$ cat config.mk
export PLATFORM = ihp-sg13g2
export DESIGN_NAME = repetition_range
export DESIGN_NICKNAME = d
export VERILOG_FILES = /design/src/rtl/repetition_range.sv
export SDC_FILE = /design/constraint.sdc
export NUM_CORES = 1
export LEC_CHECK = 0
export BUFFER_PORTS_ARGS = -buffer_cell sg13g2_buf_2
export CAP_MARGIN = 20
export CORE_ASPECT_RATIO = 1.2
export CORE_UTILIZATION = 45
export CTS_CLUSTER_DIAMETER = 200
export DETAILED_ROUTE_END_ITERATION = 16
export GPL_TIMING_DRIVEN = 0
export PLACE_DENSITY_LB_ADDON = 0.08
export SKIP_CTS_REPAIR_TIMING = 1
export SLEW_MARGIN = 10
export SYNTH_ARGS = -nofsm -noshare
export SYNTH_HDL_FRONTEND = slang
export SYNTH_SLANG_ARGS = --single-unit
$ cat constraint.sdc
create_clock -name clk -period 1.57 [get_ports clk]
set_input_delay 0.0785 -clock clk [delete_from_list [all_inputs] [get_ports clk]]
set_output_delay 0.0785 -clock clk [all_outputs]
set_load 0.01 [all_outputs]
$ cat src/rtl/repetition_range.sv
// -----------------------------------------------------------------------------
// repetition_range
//
// Streaming regex primitive. Watches one character stream for a fixed byte
// pattern repeated between MIN_REP and MAX_REP times (inclusive) and reports
// each qualifying run with its start index, end index and repetition count.
// Runs never overlap; matching is leftmost-first and greedy up to MAX_REP.
//
// Parameters
//   PAT_LEN  pattern length in bytes (>= 1)
//   MIN_REP  minimum repetitions for a report (>= 1)
//   MAX_REP  maximum repetitions; reaching it forces a report (>= MIN_REP)
//   POS_W    width of the character counter and position outputs
//
// Ports
//   clk       in   sole clock, rising edge
//   reset     in   asynchronous, active-low reset
//   pattern   in   pattern bytes, byte 0 in [7:0]; stable while rdy=1
//   nextChar  in   input character
//   valid     in   nextChar is presented
//   done      in   end-of-stream pulse
//   rdy       out  block accepts valid/done
//   match     out  one-cycle pulse when a run is reported
//   startPos  out  index of the first char of the reported run
//   endPos    out  index of the last char of the last complete repetition
//   repCount  out  repetitions in the reported run
//
// Build option
//   REPETITION_CASE_FOLD_EN  when defined, ASCII A-Z are folded to a-z on both
//                            nextChar and pattern before comparison.
// -----------------------------------------------------------------------------
module repetition_range #(
   parameter int PAT_LEN = 2,
   parameter int MIN_REP = 1,
   parameter int MAX_REP = 4,
   parameter int POS_W   = 32
) (
   input  logic                             clk,
   input  logic                             reset,
   input  logic [8*PAT_LEN-1:0]             pattern,
   input  logic [7:0]                       nextChar,
   input  logic                             valid,
   input  logic                             done,
   output logic                             rdy,
   output logic                             match,
   output logic [POS_W-1:0]                 startPos,
   output logic [POS_W-1:0]                 endPos,
   output logic [$clog2(MAX_REP+1)-1:0]     repCount
);

   localparam int REP_W  = $clog2(MAX_REP + 1);
   localparam int POS_IW = (PAT_LEN > 1) ? $clog2(PAT_LEN) : 1;

   localparam logic [POS_IW-1:0] LAST_POS = POS_IW'(PAT_LEN - 1);
   localparam logic [REP_W-1:0]  MIN_R    = REP_W'(MIN_REP);
   localparam logic [REP_W-1:0]  MAX_R    = REP_W'(MAX_REP);

   typedef enum logic {
      RUN,
      FLUSHED
   } state_t;

   // Optional ASCII case folding applied identically to both operands.
   function automatic logic [7:0] fold(input logic [7:0] c);
`ifdef REPETITION_CASE_FOLD_EN
      if (c >= 8'h41 && c <= 8'h5A) fold = c | 8'h20;
      else                          fold = c;
`else
      fold = c;
`endif
   endfunction

   // Registered state
   state_t              state_q, state_d;
   logic                rdy_q;
   logic [POS_W-1:0]    cnt_q, cnt_d;
   logic [POS_IW-1:0]   pos_q, pos_d;
   logic [REP_W-1:0]    rep_q, rep_d;
   logic [POS_W-1:0]    candStart_q, candStart_d;
   logic [POS_W-1:0]    candEnd_q, candEnd_d;
   logic                match_q;
   logic [POS_W-1:0]    startPos_q;
   logic [POS_W-1:0]    endPos_q;
   logic [REP_W-1:0]    repCount_q;

   // Report request for this cycle
   logic                rpt;
   logic [POS_W-1:0]    rptStart, rptEnd;
   logic [REP_W-1:0]    rptRep;

   logic [7:0]          patCur;
   logic [REP_W-1:0]    repInc;
   logic                eqCur, eqFirst;

   // Pattern byte currently expected
   always_comb begin
      patCur = pattern[7:0];
      for (int unsigned k = 0; k < PAT_LEN; k++) begin
         if (pos_q == POS_IW'(k)) patCur = pattern[8*k +: 8];
      end
   end

   assign eqCur   = (fold(nextChar) == fold(patCur));
   assign eqFirst = (fold(nextChar) == fold(pattern[7:0]));
   assign repInc  = rep_q + REP_W'(1);

   always_comb begin
      state_d     = state_q;
      cnt_d       = cnt_q;
      pos_d       = pos_q;
      rep_d       = rep_q;
      candStart_d = candStart_q;
      candEnd_d   = candEnd_q;
      rpt         = 1'b0;
      rptStart    = candStart_q;
      rptEnd      = candEnd_q;
      rptRep      = rep_q;

      if (state_q == RUN && rdy_q) begin
         if (valid) begin
            cnt_d = cnt_q + POS_W'(1);
            if (eqCur) begin
               if (pos_q == '0 && rep_q == '0) candStart_d = cnt_q;
               if (pos_q == LAST_POS) begin
                  pos_d     = '0;
                  candEnd_d = cnt_q;
                  if (repInc == MAX_R) begin
                     // Saturated run: report with the (possibly just-set) start.
                     rpt      = 1'b1;
                     rptStart = candStart_d;
                     rptEnd   = cnt_q;
                     rptRep   = MAX_R;
                     rep_d    = '0;
                  end else begin
                     rep_d = repInc;
                  end
               end else begin
                  pos_d = pos_q + POS_IW'(1);
               end
            end else begin
               // Report the run built so far; the partial tail is dropped.
               if (rep_q >= MIN_R) begin
                  rpt      = 1'b1;
                  rptStart = candStart_q;
                  rptEnd   = candEnd_q;
                  rptRep   = rep_q;
               end
               rep_d = '0;
               pos_d = '0;
               // Restart on pattern[0] only. With PAT_LEN==1 pos is always 0,
               // so a mismatch already failed against pattern[0].
               if (PAT_LEN > 1 && eqFirst) begin
                  candStart_d = cnt_q;
                  pos_d       = POS_IW'(1);
               end
            end
         end

         // A coincident char has already been folded into the *_d values.
         // Any report raised by that char left rep_d at 0, so at most one
         // report fires per cycle.
         if (done) begin
            if (rep_d >= MIN_R) begin
               rpt      = 1'b1;
               rptStart = candStart_d;
               rptEnd   = candEnd_d;
               rptRep   = rep_d;
            end
            state_d = FLUSHED;
         end
      end
   end

   always_ff @(posedge clk or negedge reset) begin
      if (!reset) begin
         state_q     <= RUN;
         rdy_q       <= 1'b0;
         cnt_q       <= '0;
         pos_q       <= '0;
         rep_q       <= '0;
         candStart_q <= '0;
         candEnd_q   <= '0;
         match_q     <= 1'b0;
         startPos_q  <= '1;
         endPos_q    <= '1;
         repCount_q  <= '0;
      end else begin
         state_q     <= state_d;
         rdy_q       <= (state_d == RUN);
         cnt_q       <= cnt_d;
         pos_q       <= pos_d;
         rep_q       <= rep_d;
         candStart_q <= candStart_d;
         candEnd_q   <= candEnd_d;
         match_q     <= rpt;
         if (rpt) begin
            startPos_q <= rptStart;
            endPos_q   <= rptEnd;
            repCount_q <= rptRep;
         end
      end
   end

   assign rdy      = rdy_q;
   assign match    = match_q;
   assign startPos = startPos_q;
   assign endPos   = endPos_q;
   assign repCount = repCount_q;

endmodule

; Word level (Yosys, flattened, before mapping)
; Index checks and enable logic that the tools add are counted.
[word_totals]
word_cells = 73
romBits = 0
n_memories = 0
out_inout_bits = 69
in_bits = 28
latchBits = 0
regBits = 170
mem_bits_rw = 0
[classes]
n_div = 0
eq_ne = 3
addsub = 3
mux = 47
shift = 0
multipliers = 0
n_lt_le_gt_ge = 2
bitwise = 3
n_reduce_logical = 4
[op_table]
columns = operator, count
row1 = 2-to-1 mux 32 bit, 21
row2 = 2-to-1 mux 3 bit, 12
row3 = adder 32 x 1 -> 32 bit (second input constant), 1
row4 = equality test 8 bit, 2
row5 = 2-to-1 mux 1 bit, 13
row6 = 2-to-1 mux 8 bit, 1
row7 = >= comparator 3 x 1 -> 1 bit (second input constant), 2
row8 = adder 3 x 1 -> 3 bit (second input constant), 1
row9 = equality test 3 bit (second input constant), 1
row10 = zero test 3 bit, 1
row11 = NOT 1 bit, 3
row12 = logical AND 1 bit, 2
row13 = AND reduction 2 bit, 1
row14 = adder 1 bit (second input constant), 1

; Longest topological paths before layout
; Gate-level depths: netlist of the first run.
[depth]
word_depth = 11
mapped_depth = 11
mapped_depth_nobuf = 8

; Worst setup path before layout of the first run
; Ideal clock, no wire load.
[synth_path]
path_type = register -> register
start = reg rdy_q, in the netlist rdy
end = reg cnt_q[27]
path_buffers = 1
setup_slack_ps = 29
period_less_slack_ps = 1541
t_arrival_ps = 1418
required_ps = 1447
path_stages_with_launch = 9
setup_ps = 123
cell_sequence = dfrbpq_1 > nand3b_1 > buf_4 > nor4_2 > and4_2 > nand4_1 > nor3_2 > nand4_1 > xnor2_1
[synth_via]
elab_chain_len = 2
[synth_rtl]
columns = element, line_no
row1 = start: declaration, 75  ; logic rdy_q;
row2 = start signal: assignment, 189  ; rdy_q <= (state_d == RUN);
row3 = logical AND 1 bit, 119  ; if (state_q == RUN && rdy_q) begin
row4 = AND reduction 2 bit (no line), --
row5 = end signal: assignment, 190  ; cnt_q <= cnt_d;
row6 = end: declaration, 76  ; logic [POS_W-1:0] cnt_q, cnt_d;
; No other way between the ends.
; A chain may end at the register's enable or synchronous reset.

; Final worst setup path of the first run
; Same ends and word-level chain as after synthesis.

==> results of run 1 <==
-- synth_stat cells --
cell type | count | area, sq um
nor4_2 | 1 | 21.77
or2_1 | 3 | 27.22
a21oi_1 | 15 | 136.1
buf_2 | 14 | 127.0
nor3_1 | 7 | 63.50
dfrbpq_1 | 170 | 8328
nand3_1 | 9 | 81.65
xor2_1 | 21 | 304.8
a21oi_2 | 1 | 14.52
nand4_1 | 7 | 76.20
nand2_1 | 84 | 609.6
a221oi_1 | 1 | 14.52
nor3_2 | 1 | 16.33
nand2b_1 | 3 | 27.22
a22oi_1 | 4 | 43.39
nor2_1 | 20 | 145.2
nand3b_1 | 2 | 25.40
and4_1 | 3 | 43.55
xnor2_1 | 29 | 420.9
nor2b_1 | 6 | 54.43
and4_2 | 1 | 16.33
or3_1 | 1 | 12.70
mux2_1 | 88 | 1597
buf_8 | 4 | 94.35
and2_1 | 5 | 45.36
and3_1 | 2 | 25.40
buf_1 | 32 | 232.2
o21ai_1 | 75 | 680.4
a21o_1 | 6 | 76.20
inv_1 | 78 | 424.6
buf_4 | 1 | 14.52
nor4_1 | 9 | 97.98
-- power by group --
group | internal, uW | switching [uW]
logic | 169 | 215
registers | 5950 | 75.9
clock network | 3040 | 1410
-- final cells by class --
| cell class | instances | area [sq um] | area share |
|---|---|---|---|
| Clock buffer | 49 | 1504 | 0.08190 |
| Sequential cell | 170 | 8337 | 0.4540 |
| Timing Repair Buffer | 201 | 2466 | 0.1343 |
| Clock inverter | 10 | 54.43 | 0.002964 |
| Multi-Input combinational cell | 404 | 4808 | 0.2618 |
| Inverter | 78 | 437.3 | 0.02381 |
| Buffer | 43 | 758.4 | 0.04130 |
-- kinds of logic (layout without fill, tap and decap cells) --
logic type,Yosys count,in the layout,synth area share
xor+xnor,50,50,0.05222
simple gates,164,164,0.1000
compound gates,102,102,0.06944
flops,170,170,0.5992
mux,88,88,0.1149
buf+inv,129,381,0.06423
-- worst paths after layout --
path	slack (ps)	depth (start not counted)	endpoint	from
worst max register to register	-30	9	cnt_q[27]$_DFFE_PN0P_	rdy$_DFF_PN0_
max in group asynchronous	580	6	candStart_q[9]$_DFFE_PN0P_	reset
worst min register to register	270	1	startPos[6]$_DFFE_PN1P_	candStart_q[6]$_DFFE_PN0P_
min in group asynchronous	220	3	startPos[29]$_DFFE_PN1P_	reset
worst max-delay path	-30	9	cnt_q[27]$_DFFE_PN0P_	rdy$_DFF_PN0_
worst min-delay path	-5	3	repCount[1]$_DFFE_PN0P_	done
-- state kept, by name (all words and copies together), names as in the netlist --
name and count:
rdy 1, candStart_q 32, rep_q 3, startPos 32, repCount 3, cnt_q 32, match 1, candEnd_q 32
pos_q 1, state_q 1, endPos 32
-- stage by stage --
stage                     utilization  TNS, ps  power [uW]  setup WS, ps  instance area (sq um)
final                          0.6079   -34.19       10860        -34.19                  18370
after global routing           0.6079    -5448       11160        -162.6                  18370
after CTS                      0.5536   -52200       10900        -645.6                  16720
after detailed placement       0.5020   -53530        6458        -621.1                  15160
after global placement         0.4883  -152050        6454        -817.1                  14750
after floorplan                     -        0        6213         28.60                  13900
-- per-layer routing --
layer / share of wire / up-vias
Metal5: 0 / -
Metal4: 0.0097 / 0
Metal3: 0.44 / 72
Metal2: 0.55 / 2615
Metal1: - / 2945
-- worst max-delay path, cell delays in order, from the launching register on --
cell and delay (ps):
dfrbpq_1 200, nand3b_1 110, buf_4 120, nor4_2 160, and4_2 260, nand4_1 110, buf_2 120, nor3_2 120
nand4_1 140, xnor2_1 130
==> impl_metrics.json, run 1 <==
{
  "worst_pin_slew_ps": 277.1,
  "violations": "hold timing, fanout limit, setup timing",
  "powerDensity_nw_per_um2": 591.4,
  "use_metal4": 0,
  "antenna_found_initial": 0,
  "cp-end-kind": "flip-flop",
  "die_w_microns": 195.4,
  "start_util": 0.4601,
  "diodes": 0,
  "grt_use_metal3": 0.1324,
  "grt_use_total": 0.08062,
  "taps": 0,
  "dp_cells": 854,
  "fmax_ghz": 0.6234,
  "first_global_vias": 6027,
  "clockBufferDepth": 3,
  "final_common_cell": "dfrbpq_1",
  "max-vdd-ir-drop_mv": 4.301,
  "path_class": "flip-flop to flip-flop",
  "leakage_uw": 0.8971,
  "avgRoutedWirePerCell_microns": 28.51,
  "grt_overflow": 0,
  "cp.arrival_ps": 1850,
  "clock_latency_ps": 370,
  "fillers": 1493,
  "rsz0062_at_grt": "yes",
  "synth_nets": 731,
  "setup_viol": 1,
  "grt_pass1_wl_mm": 41.06,
  "cts.sinks": 170,
  "core.rowCount": 50,
  "drc": 0,
  "top_usage_layer": "Metal2",
  "first_pass_iters": 4,
  "drt-total-wl_mm": 27.22,
  "final_nets": 975,
  "hold_viol_final": 1,
  "die_y_microns": 227.5,
  "core_area_sq_um": 30210,
  "grtUsagemetal2": 0.1973,
  "ios": 97,
  "drv_cap": 0,
  "yosysWarnings": 1,
  "grt_max_degree": 17,
  "seq_area_frac_synth": 0.5992,
  "dieArea_sq_um": 44460,
  "clock_skew_ps": 7.326,
  "min_period_over_period": 1.022,
  "place.port_buffers": 94,
  "wl_metal2_mm": 14.89,
  "whs_ps": -5.223,
  "synth_cell_types": 32,
  "layout_setup_ws_ps": -34.19,
  "path_clk_slew_ps": 30,
  "drtAntennaViolNets": 0,
  "most-common-layout-cells": "dfrbpq_1, buf_2, mux2_1, inv_1, buf_1",
  "min_period_ps": 1604,
  "syn_area_sq_um": 13900,
  "htree_levels": 5,
  "hpwl_mm": 19.95,
  "drv_fanout": 1,
  "avgSynthCellArea_sq_um": 19.77,
  "clockRootBuffer": "buf_8",
  "status": "finished with violations",
  "hp-class": "input pin to flip-flop",
  "via_per_inst": 5.897,
  "synthCells": 703,
  "synth_seq_cells": 170,
  "stdcell_count": 955,
  "cts_tree": "done",
  "routed-wl-metal4_microns": 265,
  "globalplace.congestion": 0.5540,
  "drt_first_iter_violations": 320,
  "cp_max_fo": 7,
  "wl_metal3_mm": 12.07,
  "max_slew_margin": 0.8895,
  "maxSlewViolCount": 0,
  "via_count": 5632,
  "numCtsBuffers": 49,
  "syn2layout_area_growth_pct": 32.14,
  "startpoint_type": "flip-flop",
  "required_ps": 1810,
  "drive_gt1_frac": 0.2618
}
(Power assumes the default switching activity.)
==> run 2, diff against run 1 <==
Settings changed: CORE_UTILIZATION 45 to 52, PLACE_DENSITY from default to 0.78, PLACE_DENSITY_LB_ADDON 0.08 to default.
==> impl_metrics.json, run 2 (synthesis gave the netlist of run 1 again) <==
{
  "fillers": 1128,
  "hold_viol_final": 0,
  "startpoint_type": "flip-flop",
  "worst_pin_slew_ps": 299.5,
  "timing.rr.start": "cnt_q[0]$_DFFE_PN0P_",
  "rsz0062_at_grt": "yes",
  "r2r-end": "cnt_q[25]$_DFFE_PN0P_",
  "max-vdd-ir-drop_mv": 14.46,
  "place.port_buffers": 94,
  "clockBufferDepth": 3,
  "dieArea_sq_um": 39440,
  "most-common-layout-cells": "dfrbpq_1, buf_2, mux2_1, inv_1, nand2_1",
  "drt-total-wl_mm": 28.13,
  "seqPwrFrac": 0.550,
  "core.rowCount": 47,
  "p_sw_uw": 1733,
  "clockRootBuffer": "buf_8",
  "leakage_uw": 0.6986,
  "pwr-share-comb": 0.043,
  "powerDensity_nw_per_um2": 609.9,
  "required_ps": 1810,
  "r2r_cells": 10,
  "cts.sinks": 170,
  "hp-class": "input pin to flip-flop",
  "die_y_microns": 214.1,
  "via_count": 5697,
  "hpwl_mm": 18.86,
  "cp-end-kind": "flip-flop",
  "drc": 0,
  "status": "finished with violations",
  "layout_setup_ws_ps": -84.12,
  "path_clk_slew_ps": 30,
  "drtAntennaViolNets": 0,
  "taps": 0,
  "min_period_ps": 1654,
  "final_nets": 958,
  "cp_max_fo": 3,
  "numCtsBuffers": 49,
  "drv_cap": 0,
  "min_period_over_period": 1.054,
  "diodes": 0,
  "grt_overflow": 0,
  "hp-start": "done",
  "antenna_found_initial": 0,
  "syn2layout_area_growth_pct": 29.03,
  "ios": 97,
  "via_per_inst": 6.074,
  "setup_viol": 9,
  "path_class": "flip-flop to flip-flop",
  "die_w_microns": 184.2,
  "maxSlewViolCount": 0,
  "drv_fanout": 1,
  "grt_use_total": 0.08677,
  "rrSetupSlack_ps": -80,
  "whs_ps": 15.09,
  "core_area_sq_um": 26440,
  "p_clk_frac": 0.407,
  "hold_depth": 3,
  "netSwitchingFraction": 0.1585,
  "grt_max_degree": 17,
  "globalplace.congestion": 0.5769,
  "drt_first_iter_violations": 262,
  "htree_levels": 5,
  "cts_tree": "done",
  "first_pass_iters": 5,
  "dp_cells": 852,
  "cp.arrival_ps": 1900,
  "clock_skew_ps": 12.01,
  "final_common_cell": "dfrbpq_1",
  "setup_tns_ps": -301.5,
  "stdcell_count": 938,
  "p_int_uw": 9204,
  "start_util": 0.5257,
  "fmax_ghz": 0.6046,
  "violations": "fanout limit, setup timing",
  "drive_gt1_frac": 0.2580,
  "clock_latency_ps": 370,
  "grt_pass1_wl_mm": 39.11,
  "first_global_vias": 5689,
  "max_slew_margin": 0.8806,
  "power_uw": 10940,
  "avgRoutedWirePerCell_microns": 29.99,
  "hold_end": "repCount[1]$_DFFE_PN0P_"
}
==> run 2: layout make-up <==
| type | instances | area, sq um | area share |
|---|---|---|---|
| multi-input cells | 404 | 4770 | 0.2660 |
| flip-flops and latches | 170 | 8344 | 0.4653 |
| inverters | 78 | 426.4 | 0.02378 |
| repair buffers | 182 | 2087 | 0.1163 |
| clock inverters | 10 | 54.43 | 0.003035 |
| plain buffers | 45 | 747.5 | 0.04168 |
| clock buffers | 49 | 1504 | 0.08387 |
==> run 2: worst max path at each step <==
stage,cells after the start,slack [ps],to,start
3_3_place_gp,1,-800,endPos[8]$_DFFE_PN1P_,reset
4_1_cts,13,-610,startPos[25]$_DFFE_PN1P_,rep_q[1]$_DFFE_PN0P_
2_1_floorplan,8,30,cnt_q[27]$_DFFE_PN0P_,rdy$_DFF_PN0_
6_report,10,-80,cnt_q[25]$_DFFE_PN0P_,cnt_q[0]$_DFFE_PN0P_
5_1_grt,9,-140,cnt_q[31]$_DFFE_PN0P_,cnt_q[0]$_DFFE_PN0P_
3_5_place_dp,13,-560,startPos[25]$_DFFE_PN1P_,rep_q[1]$_DFFE_PN0P_
==> run 2: metrics by stage <==
step                area, sq um  utilization  setup WS, ps
floorplan                 13900            -         28.60
global placement          14750       0.5580        -803.8
detailed placement        15150       0.5731        -559.3
CTS                       16710       0.6321        -608.4
global route              17930       0.6784        -142.8
finish                    17930       0.6784        -84.12
==> run 2: layer usage <==
layer / up-vias / GRT usage / routed length (microns)
Metal1: 2920 / - / -
Metal2: 2642 / 0.2250 / 15790
Metal3: 133 / 0.1320 / 11300
Metal4: 2 / 0 / 1028
Metal5: - / 0 / 13
==> run 2: critical path, cell delays in order, from the launching register on <==
cell	delay [ps]
dfrbpq_2	200
buf_8	80
nand3_1	140
nor4_2	200
and4_2	260
nand4_1	120
buf_2	120
nor3_2	150
buf_1	120
nand2_2	50
xnor2_1	100
==> run 2: power by group through the flow <==
stage,Combinational (uW),Clock [uW],Sequential [uW]
4_1_cts,419,4460,6000
3_3_place_gp,385,0,6070
5_1_grt,524,4650,6020
2_1_floorplan,184,0,6030
3_5_place_dp,413,0,6040
6_report,475,4450,6010
==> run 3, diff against run 2 <==
==> constraint.sdc (replaced) <==
create_clock -name clk -period 1.57 [get_ports clk]
set_input_delay 0.0785 -clock clk [delete_from_list [all_inputs] [get_ports clk]]
set_output_delay 0.0785 -clock clk [all_outputs]
set_load 0.02 [all_outputs]
==> impl_metrics.json, run 3 (synthesis gave the netlist of run 1 again) <==
{
  "status": "finished with violations",
  "violations": "fanout limit, setup timing",
  "path_clk_slew_ps": 30,
  "p_sw_uw": 1763,
  "hold_depth": 3,
  "via_count": 5718,
  "fmax_ghz": 0.6100,
  "max-vdd-ir-drop_mv": 6.647,
  "whs_ps": 6.756,
  "path_class": "flip-flop to flip-flop",
  "required_ps": 1820,
  "p_clk_frac": 0.409,
  "cts_tree": "done",
  "leakage_uw": 0.6931,
  "hold_viol_final": 0,
  "drt_first_iter_violations": 213,
  "path_buf_inv": 2,
  "die_w_microns": 184.2,
  "rrSetupSlack_ps": -70,
  "taps": 0,
  "final_common_cell": "dfrbpq_1",
  "grt_max_degree": 17,
  "timing.rr.start": "rdy$_DFF_PN0_",
  "layout_setup_ws_ps": -69.26,
  "first_pass_iters": 4,
  "hpwl_mm": 18.86,
  "cp_max_fo": 5,
  "core.rowCount": 47,
  "via_per_inst": 6.102,
  "cp-end-kind": "flip-flop",
  "die_y_microns": 214.1,
  "rsz0062_at_grt": "yes",
  "hp-start": "done",
  "min_period_over_period": 1.044,
  "core_area_sq_um": 26440,
  "clockBufferDepth": 3,
  "hp-class": "input pin to flip-flop",
  "min_period_ps": 1639,
  "pwr-share-comb": 0.040,
  "htree_levels": 5,
  "worst_pin_slew_ps": 317.2,
  "postLayoutCoreUtil": 0.6792,
  "numCtsBuffers": 49,
  "avgRoutedWirePerCell_microns": 29.39,
  "clock_latency_ps": 380,
  "dieArea_sq_um": 39440,
  "ios": 97,
  "first_global_vias": 5795,
  "maxSlewViolCount": 0,
  "grt_pass1_wl_mm": 39.80,
  "cts.sinks": 170,
  "drc": 0,
  "slowest_stage": "and4_2",
  "drv_fanout": 1,
  "seqPwrFrac": 0.552,
  "setup_tns_ps": -275.4,
  "final_nets": 957,
  "drtAntennaViolNets": 0,
  "routed-wl-metal4_microns": 839,
  "cpLargestDelayFamily": "simple AND/OR/NAND/NOR gates",
  "powerDensity_nw_per_um2": 608.3,
  "hold_end": "repCount[1]$_DFFE_PN0P_",
  "max_slew_margin": 0.8735,
  "startpoint_type": "flip-flop",
  "setup_viol": 10,
  "clock_skew_ps": 9.354,
  "place.port_buffers": 94,
  "clockRootBuffer": "buf_8",
  "p_int_uw": 9159,
  "wl_metal2_mm": 15.20,
  "antenna_found_initial": 0,
  "most-common-layout-cells": "dfrbpq_1, buf_2, inv_1, mux2_1",
  "drive_gt1_frac": 0.2529,
  "cp_slowest_stage_delay_ps": 260,
  "diodes": 0,
  "path_cells": "nand3b_1, buf_4, nor4_2, and4_2, nand4_1, buf_4, nor3_2, nand4_1, xnor2_1",
  "netSwitchingFraction": 0.1614,
  "r2r-end": "cnt_q[27]$_DFFE_PN0P_",
  "syn2layout_area_growth_pct": 29.19,
  "start_util": 0.5257,
  "grt_overflow": 0,
  "drv_cap": 0,
  "cp.depth": 9,
  "wl_metal3_mm": 11.49,
  "r2r_cells": 9,
  "globalplace.congestion": 0.5753,
  "drt-total-wl_mm": 27.54,
  "grt_use_total": 0.08902,
  "cp.arrival_ps": 1890
}
==> run 3: worst max-delay path by stage <==
stage / from / to
6_report: rdy$_DFF_PN0_ / cnt_q[27]$_DFFE_PN0P_
5_1_grt: rdy$_DFF_PN0_ / cnt_q[27]$_DFFE_PN0P_
4_1_cts: rep_q[1]$_DFFE_PN0P_ / startPos[14]$_DFFE_PN1P_
3_5_place_dp: nextChar[3] / repCount[1]$_DFFE_PN0P_
3_3_place_gp: reset / candStart_q[9]$_DFFE_PN0P_
2_1_floorplan: rdy$_DFF_PN0_ / cnt_q[27]$_DFFE_PN0P_
==> run 3: area by class of cell <==
type	count	area, sq um
buffer	43	727.6
clock inverter	10	54.43
inverter	78	424.6
clock buffer	49	1504
fill	1153	8481
sequential	170	8343
timing repair buffer	183	2117
multi-input combinational	404	4785
==> run 3: worst reg2reg max path, stage by stage (launching register included) <==
cell	delay, ps
dfrbpq_2	200
nand3b_1	100
buf_4	110
nor4_2	190
and4_2	260
nand4_1	140
buf_4	120
nor3_2	140
nand4_1	140
xnor2_1	120
==> run 3: through the flow <==
| stage | worst slack (ps) | std cells | power (uW) | instance area, sq um |
|---|---|---|---|---|
| 6_report | -69.26 | 937 | 10920 | 17960 |
| 5_1_grt | -156.3 | 937 | 11200 | 17960 |
| 4_1_cts | -600.0 | 911 | 10930 | 16710 |
| 3_5_place_dp | -570.9 | 852 | 6498 | 15150 |
| 3_3_place_gp | -782.4 | 797 | 6498 | 14750 |
| 2_1_floorplan | 19.71 | 703 | 6259 | 13900 |
==> run 3: routing by layer <==
layer,up-vias,GRT usage,part of all wire
Metal1,2908,-,-
Metal2,2673,0.2266,0.55
Metal3,137,0.1378,0.42
Metal4,0,0.001140,0.030
Metal5,-,0,0
==> run 3: power by group through the flow <==
stage / logic (uW) / registers [uW] / clock network [uW]
2_1_floorplan: 228 / 6030 / 0
3_3_place_gp: 433 / 6060 / 0
3_5_place_dp: 459 / 6040 / 0
4_1_cts: 464 / 5990 / 4470
5_1_grt: 481 / 6040 / 4690
6_report: 433 / 6030 / 4460
